===== config.mk =====
export PLATFORM = asap7
export DESIGN_NAME = ahb_pixel_fifo_slave_flat
export DESIGN_NICKNAME = d
export VERILOG_FILES = /design/src/rtl/ahb_pixel_fifo_slave_pkg.sv /design/src/rtl/ahb_pixel_fifo_slave_if.sv /design/src/rtl/ahb_pixel_fifo_slave_fifo.sv /design/src/rtl/ahb_pixel_fifo_slave.sv /design/src/flat_wrapper.sv
export SDC_FILE = /design/constraint.sdc
export NUM_CORES = 1
export LEC_CHECK = 0
export ABC_CLOCK_PERIOD_IN_PS = 309
export BUFFER_PORTS_ARGS = -buffer_cell BUFx2_ASAP7_75t_R
export CORE_UTILIZATION = 53
export CORNER = BC
export CTS_BUF_LIST = BUFx4_ASAP7_75t_R
export DETAILED_ROUTE_END_ITERATION = 12
export GPL_TIMING_DRIVEN = 0
export PLACE_DENSITY_LB_ADDON = 0.12
export REMOVE_ABC_BUFFERS = 1
export SLEW_MARGIN = 0
export SYNTH_ARGS = -nofsm -noshare
export SYNTH_HDL_FRONTEND = slang
export SYNTH_SLANG_ARGS = --single-unit

===== constraint.sdc =====
# times in ps, capacitances in fF
create_clock -name SYSCLK -period 309 [get_ports SYSCLK]
set_input_delay 61.8 -clock SYSCLK [delete_from_list [all_inputs] [get_ports SYSCLK]]
set_output_delay 61.8 -clock SYSCLK [all_outputs]
set_load 5 [all_outputs]

===== src/rtl/ahb_pixel_fifo_slave_pkg.sv =====
// Shared constants for the AHB pixel FIFO slave: register indices, bit
// positions inside CTRL/STATUS, HTRANS encodings and the data-phase record.
package ahb_pixel_fifo_pkg;

    localparam logic [1:0] REG_CTRL   = 2'd0;
    localparam logic [1:0] REG_STATUS = 2'd1;
    localparam logic [1:0] REG_DATA   = 2'd2;
    localparam logic [1:0] REG_LEVEL  = 2'd3;

    localparam int CTRL_ENABLE_BIT = 0;
    localparam int CTRL_FLUSH_BIT  = 1;

    localparam int STAT_EMPTY_BIT = 0;
    localparam int STAT_FULL_BIT  = 1;
    localparam int STAT_OVF_BIT   = 2;
    localparam int STAT_UDF_BIT   = 3;

    typedef enum logic [1:0] {
        HTRANS_IDLE   = 2'd0,
        HTRANS_BUSY   = 2'd1,
        HTRANS_NONSEQ = 2'd2,
        HTRANS_SEQ    = 2'd3
    } htrans_t;

    // What the address phase captured for use in the following data phase.
    typedef struct packed {
        logic       valid;
        logic       write;
        logic [1:0] addr;
    } dphase_t;

endpackage


===== src/rtl/ahb_pixel_fifo_slave_if.sv =====
// AHB-Lite slave-side bus bundle between the MSS master and the pixel FIFO.
interface ahb_pixel_fifo_slave_if;
    logic        HSEL;
    logic [31:0] HADDR;
    logic [1:0]  HTRANS;
    logic        HWRITE;
    logic [2:0]  HSIZE;
    logic [31:0] HWDATA;
    logic        HREADY;
    logic [31:0] HRDATA;
    logic        HREADYOUT;
    logic        HRESP;

    modport master (
        output HSEL, HADDR, HTRANS, HWRITE, HSIZE, HWDATA, HREADY,
        input  HRDATA, HREADYOUT, HRESP
    );

    modport slave (
        input  HSEL, HADDR, HTRANS, HWRITE, HSIZE, HWDATA, HREADY,
        output HRDATA, HREADYOUT, HRESP
    );
endinterface


===== src/rtl/ahb_pixel_fifo_slave_fifo.sv =====
// Plain synchronous FIFO with a combinational head. Callers must not push
// while full without a pop, nor pop while empty; flush beats push and pop.
module pix_sync_fifo #(
    parameter int WIDTH = 8,
    parameter int DEPTH = 16
) (
    input  logic                     clk,
    input  logic                     rst,
    input  logic                     push,
    input  logic                     pop,
    input  logic                     flush,
    input  logic [WIDTH-1:0]         din,
    output logic [WIDTH-1:0]         dout,
    output logic [$clog2(DEPTH):0]   count,
    output logic                     empty,
    output logic                     full
);
    localparam int AW = $clog2(DEPTH);

    logic [WIDTH-1:0] mem [DEPTH];
    logic [AW-1:0]    wr_ptr;
    logic [AW-1:0]    rd_ptr;

    // Storage write; contents need no reset because count gates visibility.
    always_ff @(posedge clk) begin
        if (push && !flush) begin
            mem[wr_ptr] <= din;
        end
    end

    // Pointers wrap naturally (power-of-two depth); count tracks occupancy.
    always_ff @(posedge clk) begin
        if (rst || flush) begin
            wr_ptr <= '0;
            rd_ptr <= '0;
            count  <= '0;
        end else begin
            if (push) wr_ptr <= wr_ptr + 1'b1;
            if (pop)  rd_ptr <= rd_ptr + 1'b1;
            count <= count + {{AW{1'b0}}, push} - {{AW{1'b0}}, pop};
        end
    end

    assign dout  = mem[rd_ptr];
    assign empty = (count == '0);
    assign full  = (count == (AW+1)'(DEPTH));
endmodule


===== src/rtl/ahb_pixel_fifo_slave.sv =====
// AHB-Lite slave exposing a pixel FIFO to firmware: CTRL/STATUS/DATA/LEVEL
// registers, sticky overflow/underflow flags and a level interrupt.
module ahb_pixel_fifo_slave
    import ahb_pixel_fifo_pkg::*;
#(
    parameter int PIX_W     = 8,
    parameter int DEPTH     = 16,
    parameter int IRQ_LEVEL = 8
) (
    input  logic                 SYSCLK,
    input  logic                 SYSRESET,
    ahb_pixel_fifo_slave_if.slave bus,
    input  logic                 pix_valid,
    input  logic [PIX_W-1:0]     pix_data,
    output logic                 irq
);
    localparam int             AW      = $clog2(DEPTH);
    localparam logic [AW:0]    IRQ_LVL = (AW+1)'(IRQ_LEVEL);

    // Handshake: a transfer is accepted on the edge where HSEL, HREADY and a
    // NONSEQ/SEQ HTRANS are all high; its data phase is the next cycle and
    // always completes in that cycle because HREADYOUT is permanently 1.
    dphase_t          dp;
    logic             accept;
    logic             rd_acc, wr_acc;
    logic             pop, push, push_req, flush;
    logic             ovf_set, udf_set, ovf_clr, udf_clr, ctrl_wr;
    logic             ovf_next, udf_next;
    logic             enable, overflow, underflow;
    logic [PIX_W-1:0] head;
    logic [AW:0]      count, level_next;
    logic             empty, full;
    logic [31:0]      head_ext;
    logic             unused_bits;

    assign accept = bus.HSEL && bus.HREADY &&
                    (bus.HTRANS == HTRANS_NONSEQ || bus.HTRANS == HTRANS_SEQ);

    // Address-phase capture; reset abandons any pending data phase.
    always_ff @(posedge SYSCLK) begin
        if (SYSRESET) begin
            dp <= '0;
        end else begin
            dp.valid <= accept;
            dp.write <= bus.HWRITE;
            dp.addr  <= bus.HADDR[3:2];
        end
    end

    assign rd_acc   = dp.valid && !dp.write;
    assign wr_acc   = dp.valid &&  dp.write;
    assign flush    = wr_acc && dp.addr == REG_CTRL && bus.HWDATA[CTRL_FLUSH_BIT];
    assign ctrl_wr  = wr_acc && dp.addr == REG_CTRL;
    assign pop      = rd_acc && dp.addr == REG_DATA && !empty;
    assign udf_set  = rd_acc && dp.addr == REG_DATA &&  empty;
    assign push_req = pix_valid && enable;
    // A full FIFO still takes a pixel when the same edge pops one.
    assign push     = push_req && (!full || pop) && !flush;
    assign ovf_set  = push_req && full && !pop && !flush;
    assign ovf_clr  = wr_acc && dp.addr == REG_STATUS && bus.HWDATA[STAT_OVF_BIT];
    assign udf_clr  = wr_acc && dp.addr == REG_STATUS && bus.HWDATA[STAT_UDF_BIT];
    assign ovf_next = ovf_set || (overflow  && !ovf_clr);
    assign udf_next = udf_set || (underflow && !udf_clr);
    assign level_next = flush ? '0 : count + {{AW{1'b0}}, push} - {{AW{1'b0}}, pop};

    pix_sync_fifo #(.WIDTH(PIX_W), .DEPTH(DEPTH)) u_fifo (
        .clk   (SYSCLK),
        .rst   (SYSRESET),
        .push  (push),
        .pop   (pop),
        .flush (flush),
        .din   (pix_data),
        .dout  (head),
        .count (count),
        .empty (empty),
        .full  (full)
    );

    // Control bit, sticky flags and the registered interrupt.
    always_ff @(posedge SYSCLK) begin
        if (SYSRESET) begin
            enable    <= 1'b0;
            overflow  <= 1'b0;
            underflow <= 1'b0;
            irq       <= 1'b0;
        end else begin
            if (ctrl_wr) enable <= bus.HWDATA[CTRL_ENABLE_BIT];
            overflow  <= ovf_next;
            underflow <= udf_next;
            irq       <= enable && ((level_next >= IRQ_LVL) || ovf_next);
        end
    end

    // Read mux driven from the registered address; zero outside read phases.
    always_comb begin
        head_ext            = '0;
        head_ext[PIX_W-1:0] = head;
        bus.HRDATA          = '0;
        if (rd_acc) begin
            case (dp.addr)
                REG_CTRL:   bus.HRDATA[CTRL_ENABLE_BIT] = enable;
                REG_STATUS: begin
                    bus.HRDATA[STAT_EMPTY_BIT] = empty;
                    bus.HRDATA[STAT_FULL_BIT]  = full;
                    bus.HRDATA[STAT_OVF_BIT]   = overflow;
                    bus.HRDATA[STAT_UDF_BIT]   = underflow;
                end
                REG_DATA:   bus.HRDATA = empty ? '0 : head_ext;
                default:    bus.HRDATA[AW:0] = count;
            endcase
        end
    end

    assign bus.HREADYOUT = 1'b1;
    assign bus.HRESP     = 1'b0;

    assign unused_bits = ^{bus.HADDR[31:4], bus.HADDR[1:0], bus.HSIZE, bus.HWDATA[31:4]};
endmodule


===== src/flat_wrapper.sv =====
// flat-port wrapper written by rule: the top's interface ports become plain ports
module ahb_pixel_fifo_slave_flat import ahb_pixel_fifo_pkg::*;
#(
    parameter int PIX_W     = 8,
    parameter int DEPTH     = 16,
    parameter int IRQ_LEVEL = 8
)
  (SYSCLK, SYSRESET, pix_valid, pix_data, irq, bus_HSEL, bus_HADDR, bus_HTRANS, bus_HWRITE, bus_HSIZE, bus_HWDATA, bus_HREADY, bus_HRDATA, bus_HREADYOUT, bus_HRESP);
  ahb_pixel_fifo_slave_if bus_i ();
  input  logic SYSCLK;
  input  logic SYSRESET;
  input  logic pix_valid;
  input  logic [PIX_W-1:0] pix_data;
  output logic irq;
  input wire logic [$bits(bus_i.HSEL)-1:0] bus_HSEL;
  input wire logic [$bits(bus_i.HADDR)-1:0] bus_HADDR;
  input wire logic [$bits(bus_i.HTRANS)-1:0] bus_HTRANS;
  input wire logic [$bits(bus_i.HWRITE)-1:0] bus_HWRITE;
  input wire logic [$bits(bus_i.HSIZE)-1:0] bus_HSIZE;
  input wire logic [$bits(bus_i.HWDATA)-1:0] bus_HWDATA;
  input wire logic [$bits(bus_i.HREADY)-1:0] bus_HREADY;
  output wire logic [$bits(bus_i.HRDATA)-1:0] bus_HRDATA;
  output wire logic [$bits(bus_i.HREADYOUT)-1:0] bus_HREADYOUT;
  output wire logic [$bits(bus_i.HRESP)-1:0] bus_HRESP;
  assign bus_i.HSEL = bus_HSEL;
  assign bus_i.HADDR = bus_HADDR;
  assign bus_i.HTRANS = bus_HTRANS;
  assign bus_i.HWRITE = bus_HWRITE;
  assign bus_i.HSIZE = bus_HSIZE;
  assign bus_i.HWDATA = bus_HWDATA;
  assign bus_i.HREADY = bus_HREADY;
  assign bus_HRDATA = bus_i.HRDATA;
  assign bus_HREADYOUT = bus_i.HREADYOUT;
  assign bus_HRESP = bus_i.HRESP;
  ahb_pixel_fifo_slave #(.PIX_W(PIX_W), .DEPTH(DEPTH), .IRQ_LEVEL(IRQ_LEVEL)) u_core (.SYSCLK(SYSCLK), .SYSRESET(SYSRESET), .bus(bus_i), .pix_valid(pix_valid), .pix_data(pix_data), .irq(irq));
endmodule

Word-level counts from Yosys, hierarchy flattened
Memory sizes are Yosys's and may differ from the RTL's. A register that Yosys moved wholly into a read port is not among the register bits.
Index checks and enable logic that the tools add are counted.
{"block": "word_totals", "inputBits": 83, "n_memories": 1, "mem_bits_rw": 128, "out_inout_bits": 35, "register_bits": 21}
{"block": "classes", "n_reduce_logical": 38, "addsub": 4, "n_lt_le_gt_ge": 1, "eq_ne": 5, "mux": 11}
{"memory": "u_core.u_fifo.mem", "depth": 16, "word_bits": 8, "read_ports": 1, "rd_ports_with_merged_regs": 1, "wr": 1, "line_no": "ahb_pixel_fifo_slave_fifo.sv:20", "rtl": "logic [WIDTH-1:0] mem [DEPTH];"}
{"operator": "32-bit 2-to-1 mux", "n": 1}
{"operator": "27-bit 2-to-1 mux", "n": 1}
{"operator": "1-bit logical AND", "n": 22}
{"operator": "3-bit case mux with 3 select lines", "n": 1}
{"operator": "4-bit by 1-bit adder with 4-bit output (second input constant)", "n": 2}
{"operator": "4-bit 2-to-1 mux", "n": 2}
{"operator": "8-bit 2-to-1 mux", "n": 1}
{"operator": "1-bit zero test", "n": 7}
{"operator": "2-bit == test (second input constant)", "n": 3}
{"operator": "1-bit logical OR", "n": 6}
{"operator": "5-bit by 1-bit adder with 5-bit output", "n": 1}
{"operator": "5-bit == test (second input constant)", "n": 1}
{"operator": "5-bit by 4-bit greater-or-equal comparator with 1-bit output (second input constant)", "n": 1}
{"operator": "5-bit zero test", "n": 1}
{"operator": "5-bit 2-to-1 mux", "n": 1}
{"operator": "5-bit by 1-bit subtractor with 5-bit output", "n": 1}
{"operator": "1-bit case mux with 3 select lines", "n": 1}
{"operator": "2-bit by 1-bit == test with 1-bit output (second input constant)", "n": 1}
{"operator": "2-bit zero test", "n": 1}
{"operator": "1-bit 2-to-1 mux", "n": 2}
{"operator": "1-bit case mux with 2 select lines", "n": 1}
{"operator": "2-bit OR reduction", "n": 1}

Depth between registers and ports, before layout
Gate-level depths: netlist of run 1.
{"block": "depth", "word_depth": 13, "mapped_depth": 15, "mapped_depth_nobuf": 12}

Modules after synthesis
Synthesis of run 1 repeated with hierarchy kept, for this count alone.
{"block": "hier_totals", "hier_cells": 905, "area_unflattened_um2": 113.476}
{"mod": "pix_sync_fifo", "instances": 1, "cells_per_inst": 785, "seq_area_each_um2": 42.282, "area_per_inst_um2": 101.010}
{"mod": "ahb_pixel_fifo_slave", "instances": 1, "cells_per_inst": 120, "seq_area_each_um2": 2.333, "area_per_inst_um2": 12.466}

Least setup slack after synthesis of run 1
No wires, ideal clock.
{"block": "synth_timing", "path_kind": "input to register", "startpoint": "input port bus_HWDATA[1]", "endpoint": "register u_core.irq", "n_path_buf": 2, "setup_slack_ps": -20.8, "stages": 14, "arrival_ps": 314.7, "setup_time_ps": 15.1, "path_cell_list": "INVx1 -> OR5x1 -> OA211x2 -> BUFx6f -> BUFx12f -> AOI21x1 -> OR2x2 -> FAx1 -> INVx1 -> AND4x1 -> NOR2x1 -> XNOR2x2 -> AO21x1 -> OA31x2"}
{"block": "synth_via", "elab_chain_len": 9, "elab_cells_between_ends": 11, "classes_between": "2 x add/sub; 1 x order compare; 1 x mux; 7 x reduce/logical"}
{"item": "start: declaration", "line_no": "flat_wrapper.sv:20", "rtl": "input wire logic [$bits(bus_i.HWDATA)-1:0] bus_HWDATA;"}
{"item": "1-bit logical AND (*)", "line_no": "ahb_pixel_fifo_slave.sv:52", "rtl": "assign flush = wr_acc && dp.addr == REG_CTRL && bus.HWDATA[CTRL_FLUSH_BIT];"}
{"item": "1-bit zero test", "line_no": "ahb_pixel_fifo_slave.sv:58, ahb_pixel_fifo_slave.sv:59"}
{"item": "1-bit logical AND", "line_no": "ahb_pixel_fifo_slave.sv:58", "rtl": "assign push = push_req && (!full || pop) && !flush;"}
{"item": "5-bit by 1-bit adder with 5-bit output", "line_no": "ahb_pixel_fifo_slave.sv:64", "rtl": "assign level_next = flush ? '0 : count + {{AW{1'b0}}, push} - {{AW{1'b0}}, pop};"}
{"item": "5-bit by 1-bit subtractor with 5-bit output", "line_no": "ahb_pixel_fifo_slave.sv:64"}
{"item": "5-bit 2-to-1 mux", "line_no": "ahb_pixel_fifo_slave.sv:64"}
{"item": "5-bit by 4-bit greater-or-equal comparator with 1-bit output", "line_no": "ahb_pixel_fifo_slave.sv:90", "rtl": "irq <= enable && ((level_next >= IRQ_LVL) || ovf_next);"}
{"item": "1-bit logical OR (*)", "line_no": "ahb_pixel_fifo_slave.sv:90"}
{"item": "1-bit logical AND (*)", "line_no": "ahb_pixel_fifo_slave.sv:90"}
{"item": "end signal: assignment", "line_no": "ahb_pixel_fifo_slave.sv:90"}
{"item": "end: declaration", "line_no": "ahb_pixel_fifo_slave.sv:15", "rtl": "output logic irq"}
Mark *: on every way between the ends. The rest lies on a longest branch, timed or not.
A chain may end at the register's enable or synchronous reset.

==> results.md, run 1 <==
* Switching pwr at 0.332 mW
* Top post-synthesis cells by area: DFFHQNx1, AO21x1, NOR2x1
* Share of cells above drive strength 1 at 26.0%
* Status: complete, but fails checks
* Inst Count DP at 954
* CTS Buffer Depth at 2
* Synth Cell Area at 111 sq um
* Non-Filler Cell Area, Final at 116 sq um
* Worst-path clk slew at 21 ps
* Max_cap viols at 0
* CP Buf/Inv Count at 3
* Initial DRC Count at 139
* Hold Path Class: in2reg
* Synth unique cells at 35
* Top_reg_cell synth: DFFHQNx1
* Pin slew with the least headroom to its limit at 122 ps
* Post-DP HPWL at 1.37 mm
* Synth cell count leaders: DFFHQNx1, AO21x1, NOR2x1
* Clock share of power at 35.5%
* Crit path max-delay family: compound AO/OA/AOI/OAI gates
* Maximum vdd drop at 4.04 mV
* Seq pwr share at 59.0%
* Final setup fails at 8
* Fillers at 1140
* Tot Pwr at 1.28 mW
* CTS tree: built
* Post-layout util at 56.0%
* Simple-Gate Fraction of Synth Area at 25.7%
* Xor/xnor share of the synthesized area at 1.30%
* Sequential share of the synthesized area at 40.3%
* Switching fraction of total power at 26.0%
* Combinational fraction of design power at 5.5%
* Cell Pwr Density at 11100 mW/mm^2
* Io pins at 118
* Final Critical Period at 349 ps
* Nets at 978
* Placed cell areas at 109 sq um
* Via count at 7403
* Area leader, netlist: DFFHQNx1
* Largest family of logic cells by synthesized area: simple AND/OR/NAND/NOR gates
* Chip Width at 16.4 um
* Largest net degree at the start of global routing at 31
* Syn Area/Cell at 0.123 sq um
* Non-filler cells, final at 1013
* Remaining Overflow, GRT at 0
* Routability congestion estimate at 0.558
* Core ar. at 206 sq um
* Total CTS buffers at 17
* Synthesized instance count at 897
* Internal power at 0.945 mW
* Compound-Gate Fraction of Synth Area at 21.0%
* Final Max Slew Viols at 0
* Vert. Die Dim at 16.4 um
* M3 routed WL at 1.19 mm
* CP max stage delay at 59 ps
* Top cell type's share of synthesized area at 40.3%
* Worst rel slew slack at 61.7%
* Fin crit share at 113%
* Pleak at 83.4 nW
* WP data required at 247 ps
* Sequential cell area at 44.8 sq um
* Multi-input logic area at 53.5 sq um
* DR vias/cell at 7.31
* CP max stage cell: DFFHQNx3
* Setup CP Type: reg2out
* Row cnt at 53
* Worst slack, placed at -176 ps
* Routed WL at 2.32 mm
* GRT Total Usage at 10.6%
* Cell breakdown of the critical path: BUFx16f -> BUFx16f -> NAND2x1 -> OA211x2 -> OR3x1 -> AND3x1 -> OA211x2 -> OA21x2 -> BUFx6f
* FFs w/ async S/R, synth at 0%
* Final setup margin at -39.9 ps
* DRC at 0
* Antenna diode count at 0
* CTS Root Cell: BUFx4
* Htree depth at 4
* Maximum fanout along the worst path at 8
* DR WL/cell at 2.29 um
* P&R area growth vs syn at 4.43%
* Startpoint class of the critical path: register
* Failing checks: negative setup slack
* Clk_skew at 4.88 ps
* Adder-cell share of the synthesized area at 0.184%
* RSZ-0062 raised after global routing: yes
* Wl on M2 at 878 um
* Final hold vios at 0
* #FFs+latches synth at 153
* Total of warnings raised by yosys at 1
* Max Fclk at 2.87 GHz
* Port Buf Inserts at 29
* Clock network latency to the later pin of the worst-skew pair at 57 ps
* First-pass GRT wire length at 3.54 mm
* M4 routed WL at 219 um
* Vias in the first global route at 6927
* CTS sink cnt at 153
* CP arrival at 287 ps
* Most frequent cell after synthesis: DFFHQNx1
* Starting Density at 53.6%
* 1st-pass router iterations at 4
* Die area at 271 sq um
* CP Capture Type: output pin
* DRT antenna net count at 0
==> layout by cell type, fill, tap and decap left out, types with 2 or more instances in the layout <==
master and count:
INVx1 80, BUFx2 25, OR5x2 2, NOR2x1 114
XNOR2x2 5, BUFx6f 6, NAND2x1 77, BUFx16f 2
AND2x2 22, INVx4 5, INVx3 2, DFFHQNx3 2
TIELOx1 25, OA21x2 11, INVx2 6, AO21x1 122
AO21x2 12, OR2x2 4, OA211x2 70, BUFx3 17
XOR2x2 4, BUFx12f 2, AOI21x1 4, INVx5 3
AND4x1 29, OA33x2 2, DFFHQNx1 145, DFFHQNx2 6
AND3x1 30, OAI21x1 9, BUFx10 3, OR3x1 25
OR4x1 5, BUFx4 19
==> area by class of cell <==
class / count / share of cell area [%]
clock buffer: 19 / 1.68
tap: 106 / 2.68
tie: 26 / 0.984
inverter: 84 / 3.32
clock inverter: 13 / 0.883
sequential: 153 / 38.7
multi-input combinational: 555 / 46.3
timing repair buffer: 57 / 5.41
==> stage by stage <==
stage / hold slack [ps] / setup TNS (ps)
6_report: 14.0 / -269
5_1_grt: 9.10 / -335
4_1_cts: 12.2 / -248
3_5_place_dp: 36.4 / -1661
3_3_place_gp: 36.1 / -2383
2_1_floorplan: 35.3 / -1427
==> metal layers <==
layer  share of wire (%)  global-route usage (%)  vias to the layer above
M2                    38                    23.8                     4079
M6                     0                       0                        0
M3                    51                    22.8                      365
M7                     0                       0                        -
M4                   9.4                    2.96                       31
M5                   1.4                    1.85                        0
M1                     -                       -                     2928
==> worst paths after layout <==
| check | end | start | slack [ps] | depth (start not counted) |
|---|---|---|---|---|
| setup / recovery | bus_HRDATA[1] | register | -40 | 9 |
| hold / removal | u_core.dp[3] | bus_HTRANS[1] | 14 | 2 |
| setup reg to reg | u_core.irq | u_core.dp[1] | 6 | 13 |
| hold reg to reg | u_core.u_fifo.mem[14][3] | u_core.u_fifo.mem[14][3] | 36 | 1 |
==> flip-flops by register name, indices dropped and copies added, names as in the netlist, named ones only <==
| register | count |
|---|---|
| u_core.underflow | 1 |
| u_core.u_fifo.rd_ptr | 4 |
| u_core.irq | 1 |
| u_core.dp | 4 |
| u_core.enable | 1 |
| u_core.u_fifo.mem | 128 |
| u_core.u_fifo.wr_ptr | 4 |
| u_core.u_fifo.count | 5 |
| u_core.overflow | 1 |
==> power by group through the flow <==
| stage | sequential (mW) | clock, mW | combinational [mW] |
|---|---|---|---|
| floorplan | 0.784 | 0 | 0.0448 |
| detailed placement | 0.785 | 0 | 0.0670 |
| finish | 0.753 | 0.453 | 0.0707 |
| CTS | 0.754 | 0.457 | 0.0692 |
| global route | 0.753 | 0.478 | 0.0733 |
| global placement | 0.785 | 0 | 0.0665 |
==> logic make-up (layout without fill, tap and decap cells) <==
kind of cell | after synthesis | count (layout)
adders and majority gates | 1 | 1
DFF | 153 | 153
buffers and inverters | 188 | 173
other | 2 | 26
AOI/OAI and AO/OA | 231 | 232
and+or+nand+nor | 313 | 313
xor gates and xnor gates | 9 | 9
==> what timing repair did <==
item                       CTS  global route
resized for setup           29             3
gates cloned                 7             0
setup buffers               15             5
hold buffers                 0             0
setup endpoints to repair   83             9
pin swaps                    5             9
Power figures use the tool's default switching activity.
==> inputs of run 2 (changes only) <==
--- a/config.mk
+++ b/config.mk
@@ -13,8 +13,9 @@
 export DETAILED_ROUTE_END_ITERATION = 12
 export GPL_TIMING_DRIVEN = 0
 export PLACE_DENSITY_LB_ADDON = 0.12
+export RECOVER_POWER = 50
 export REMOVE_ABC_BUFFERS = 1
-export SLEW_MARGIN = 0
+export SLEW_MARGIN = 15
 export SYNTH_ARGS = -nofsm -noshare
 export SYNTH_HDL_FRONTEND = slang
 export SYNTH_SLANG_ARGS = --single-unit
==> results.md, run 2 (synthesized netlist as in run 1, its figures left out) <==
* Status: complete, but fails checks (unchanged)
* Failing checks: negative setup slack (unchanged)
* Nets at 980 (was 978)
* Final Critical Period at 341 ps (was 349 ps)
* Post-DP HPWL at 1.38 mm (was 1.37 mm)
* Biggest register: u_core.u_fifo.mem (unchanged)
* WP data required at 247 ps (about the same)
* Clock share of power at 35.6% (was 35.5%)
* Regs by FF count: u_core.u_fifo.mem (128), u_core.u_fifo.count (5) (unchanged)
* Reg2reg start: u_core.dp[0] (was u_core.dp[1])
* Chip Width at 16.4 um (unchanged)
* P&R area growth vs syn at 4.94% (was 4.43%)
* Clk_skew at 4.29 ps (was 4.88 ps)
* Max_cap viols at 0 (unchanged)
* Worst rel slew slack at 62.8% (was 61.7%)
* CP most frequent cell: OA211x2
* Cell Pwr Density at 11000 mW/mm^2 (was 11100 mW/mm^2)
* CP Capture Type: output pin (unchanged)
* Final hold vios at 0 (unchanged)
* Share of cells above drive strength 1 at 26.1% (was 26.0%)
* Inst Count DP at 954 (unchanged)
* CTS tree: built (unchanged)
* Routability congestion estimate at 0.558 (unchanged)
* Io pins at 118 (unchanged)
* Vias in the first global route at 6964 (was 6927)
* Cts hold-fix bufs at 0 (unchanged)
* Most common cell after layout, fill and taps aside: DFFHQNx1 (unchanged)
* CP arrival at 279 ps (was 287 ps)
* M4 routed WL at 216 um (was 219 um)
* Htree depth at 4 (unchanged)
* Setup CP Type: reg2out (unchanged)
* DR WL/cell at 2.29 um (about the same)
* RSZ-0062 raised after global routing: yes (unchanged)
* Maximum vdd drop at 3.87 mV (was 4.04 mV)
* DR vias/cell at 7.36 (was 7.31)
* Switching pwr at 0.335 mW (was 0.332 mW)
* Seq pwr share at 58.9% (was 59.0%)
* Sequential cell area at 44.7 sq um (was 44.8 sq um)
* CP max stage delay at 56 ps (was 59 ps)
* CTS sink cnt at 153 (unchanged)
* Final setup fails at 8 (unchanged)
* Fillers at 1110 (was 1140)
* Combinational fraction of design power at 5.5% (about the same)
* GRT Total Usage at 10.5% (was 10.6%)
* Via count at 7466 (was 7403)
* Pin slew with the least headroom to its limit at 119 ps (was 122 ps)
* CTS Buffer Depth at 2 (unchanged)
* DRC at 0 (unchanged)
* Wl on M2 at 864 um (was 878 um)
* Port Buf Inserts at 29 (unchanged)
* Cell breakdown of the critical path: BUFx12f -> BUFx10 -> OA211x2 -> OR3x1 -> AND3x1 -> OA211x2 -> OA21x2 -> BUFx6f (was BUFx16f -> BUFx16f -> NAND2x1 -> OA211x2 -> OR3x1 -> AND3x1 -> OA211x2 -> OA21x2 -> BUFx6f)
* Antenna diode count at 0 (unchanged)
* Initial DRC Count at 118 (was 139)
* Clock network latency to the later pin of the worst-skew pair at 57 ps (about the same)
* CP max stage cell: DFFHQNx3 (unchanged)
* Core ar. at 206 sq um (unchanged)
* Switching fraction of total power at 26.2% (was 26.0%)
* Hold Path Class: in2reg (unchanged)
* Pleak at 84.7 nW (was 83.4 nW)
* Die area at 271 sq um (unchanged)
* Vert. Die Dim at 16.4 um (unchanged)
* Largest net degree at the start of global routing at 28 (was 31)
* Startpoint class of the critical path: register (unchanged)
* CTS Root Cell: BUFx4 (unchanged)
* Maximum fanout along the worst path at 12 (was 8)
* First-pass GRT wire length at 3.53 mm (was 3.54 mm)
* DRT antenna net count at 0 (unchanged)
* Worst-path clk slew at 20 ps (was 21 ps)
* Multi-input logic area at 53.4 sq um (was 53.5 sq um)
* Hold slack at 14.0 ps (about the same)
* Internal power at 0.943 mW (was 0.945 mW)
* Final Max Slew Viols at 0 (unchanged)
* Row cnt at 53 (unchanged)
* Max Fclk at 2.93 GHz (was 2.87 GHz)
* Starting Density at 53.6% (unchanged)
* 1st-pass router iterations at 4 (unchanged)
* Non-filler cells, final at 1015 (was 1013)
* Most frequent cells in the layout: DFFHQNx1, AO21x1, NOR2x1 (unchanged)
* Tot Pwr at 1.28 mW (about the same)
* Routed WL at 2.32 mm (about the same)
* Sum of negative setup slack at -211 ps (was -269 ps)
* Largest register FFs at 128 (unchanged)
* Total CTS buffers at 17 (unchanged)
* Remaining Overflow, GRT at 0 (unchanged)
* Final setup margin at -31.7 ps (was -39.9 ps)
* M3 routed WL at 1.21 mm (was 1.19 mm)
* Hold path startpoint: SYSRESET (was bus_HTRANS[1])
* Fin crit share at 110% (was 113%)
==> run 2: power by group through the flow <==
stage	registers, mW	clock network (mW)	logic, mW
after floorplan	0.784	0	0.0448
after detailed placement	0.785	0	0.0670
after global placement	0.785	0	0.0665
after global routing	0.753	0.476	0.0725
after CTS	0.754	0.456	0.0694
final	0.753	0.455	0.0697
==> run 2: worst paths after layout <==
path / slack, ps / cells after the start / endpoint
min reg2reg: 37 / 1 / u_core.u_fifo.mem[14][3]
max: -32 / 8 / bus_HRDATA[1]
max reg2reg: 6 / 7 / u_core.u_fifo.mem[4][5]
min: 14 / 2 / u_core.underflow
==> run 2: cell type report <==
type,count,area share (%)
multi-input combinational,555,46.0
inverter,84,3.35
clock buffer,19,1.67
tap,106,2.66
sequential,153,38.5
clock inverter,13,0.866
timing repair buffer,59,5.93
tie,26,0.979
==> run 2: metal layers <==
layer	global-route usage, %	part of all wire (%)
M2	23.3	37
M3	22.9	52
M4	2.84	9.3
M5	1.89	1.4
M6	0	0
M7	0	0
==> run 2: through the flow <==
| stage | setup WS (ps) | util [%] | instance area, sq um |
|---|---|---|---|
| 6_report | -31.7 | 56.3 | 116 |
| 5_1_grt | -39.4 | 56.3 | 116 |
| 4_1_cts | -29.7 | 56.0 | 116 |
| 3_5_place_dp | -174 | 52.7 | 109 |
| 3_3_place_gp | -286 | 52.4 | 108 |
| 2_1_floorplan | -194 | - | 103 |
==> run 2: what timing repair did <==
action                     4_1_cts  5_1_grt
gates cloned                     8        0
setup buffers                   15        6
pin swaps                       17        4
setup endpoints to repair       68        9
gates resized for setup         42       10
==> run 2: critical path: cells and delay by family, from the launching register on <==
kind | cells | cell delay (ps)
AOI/OAI and AO/OA | 3 | 65
buffers and inverters | 3 | 56
DFF | 1 | 56
and+or+nand+nor | 2 | 37
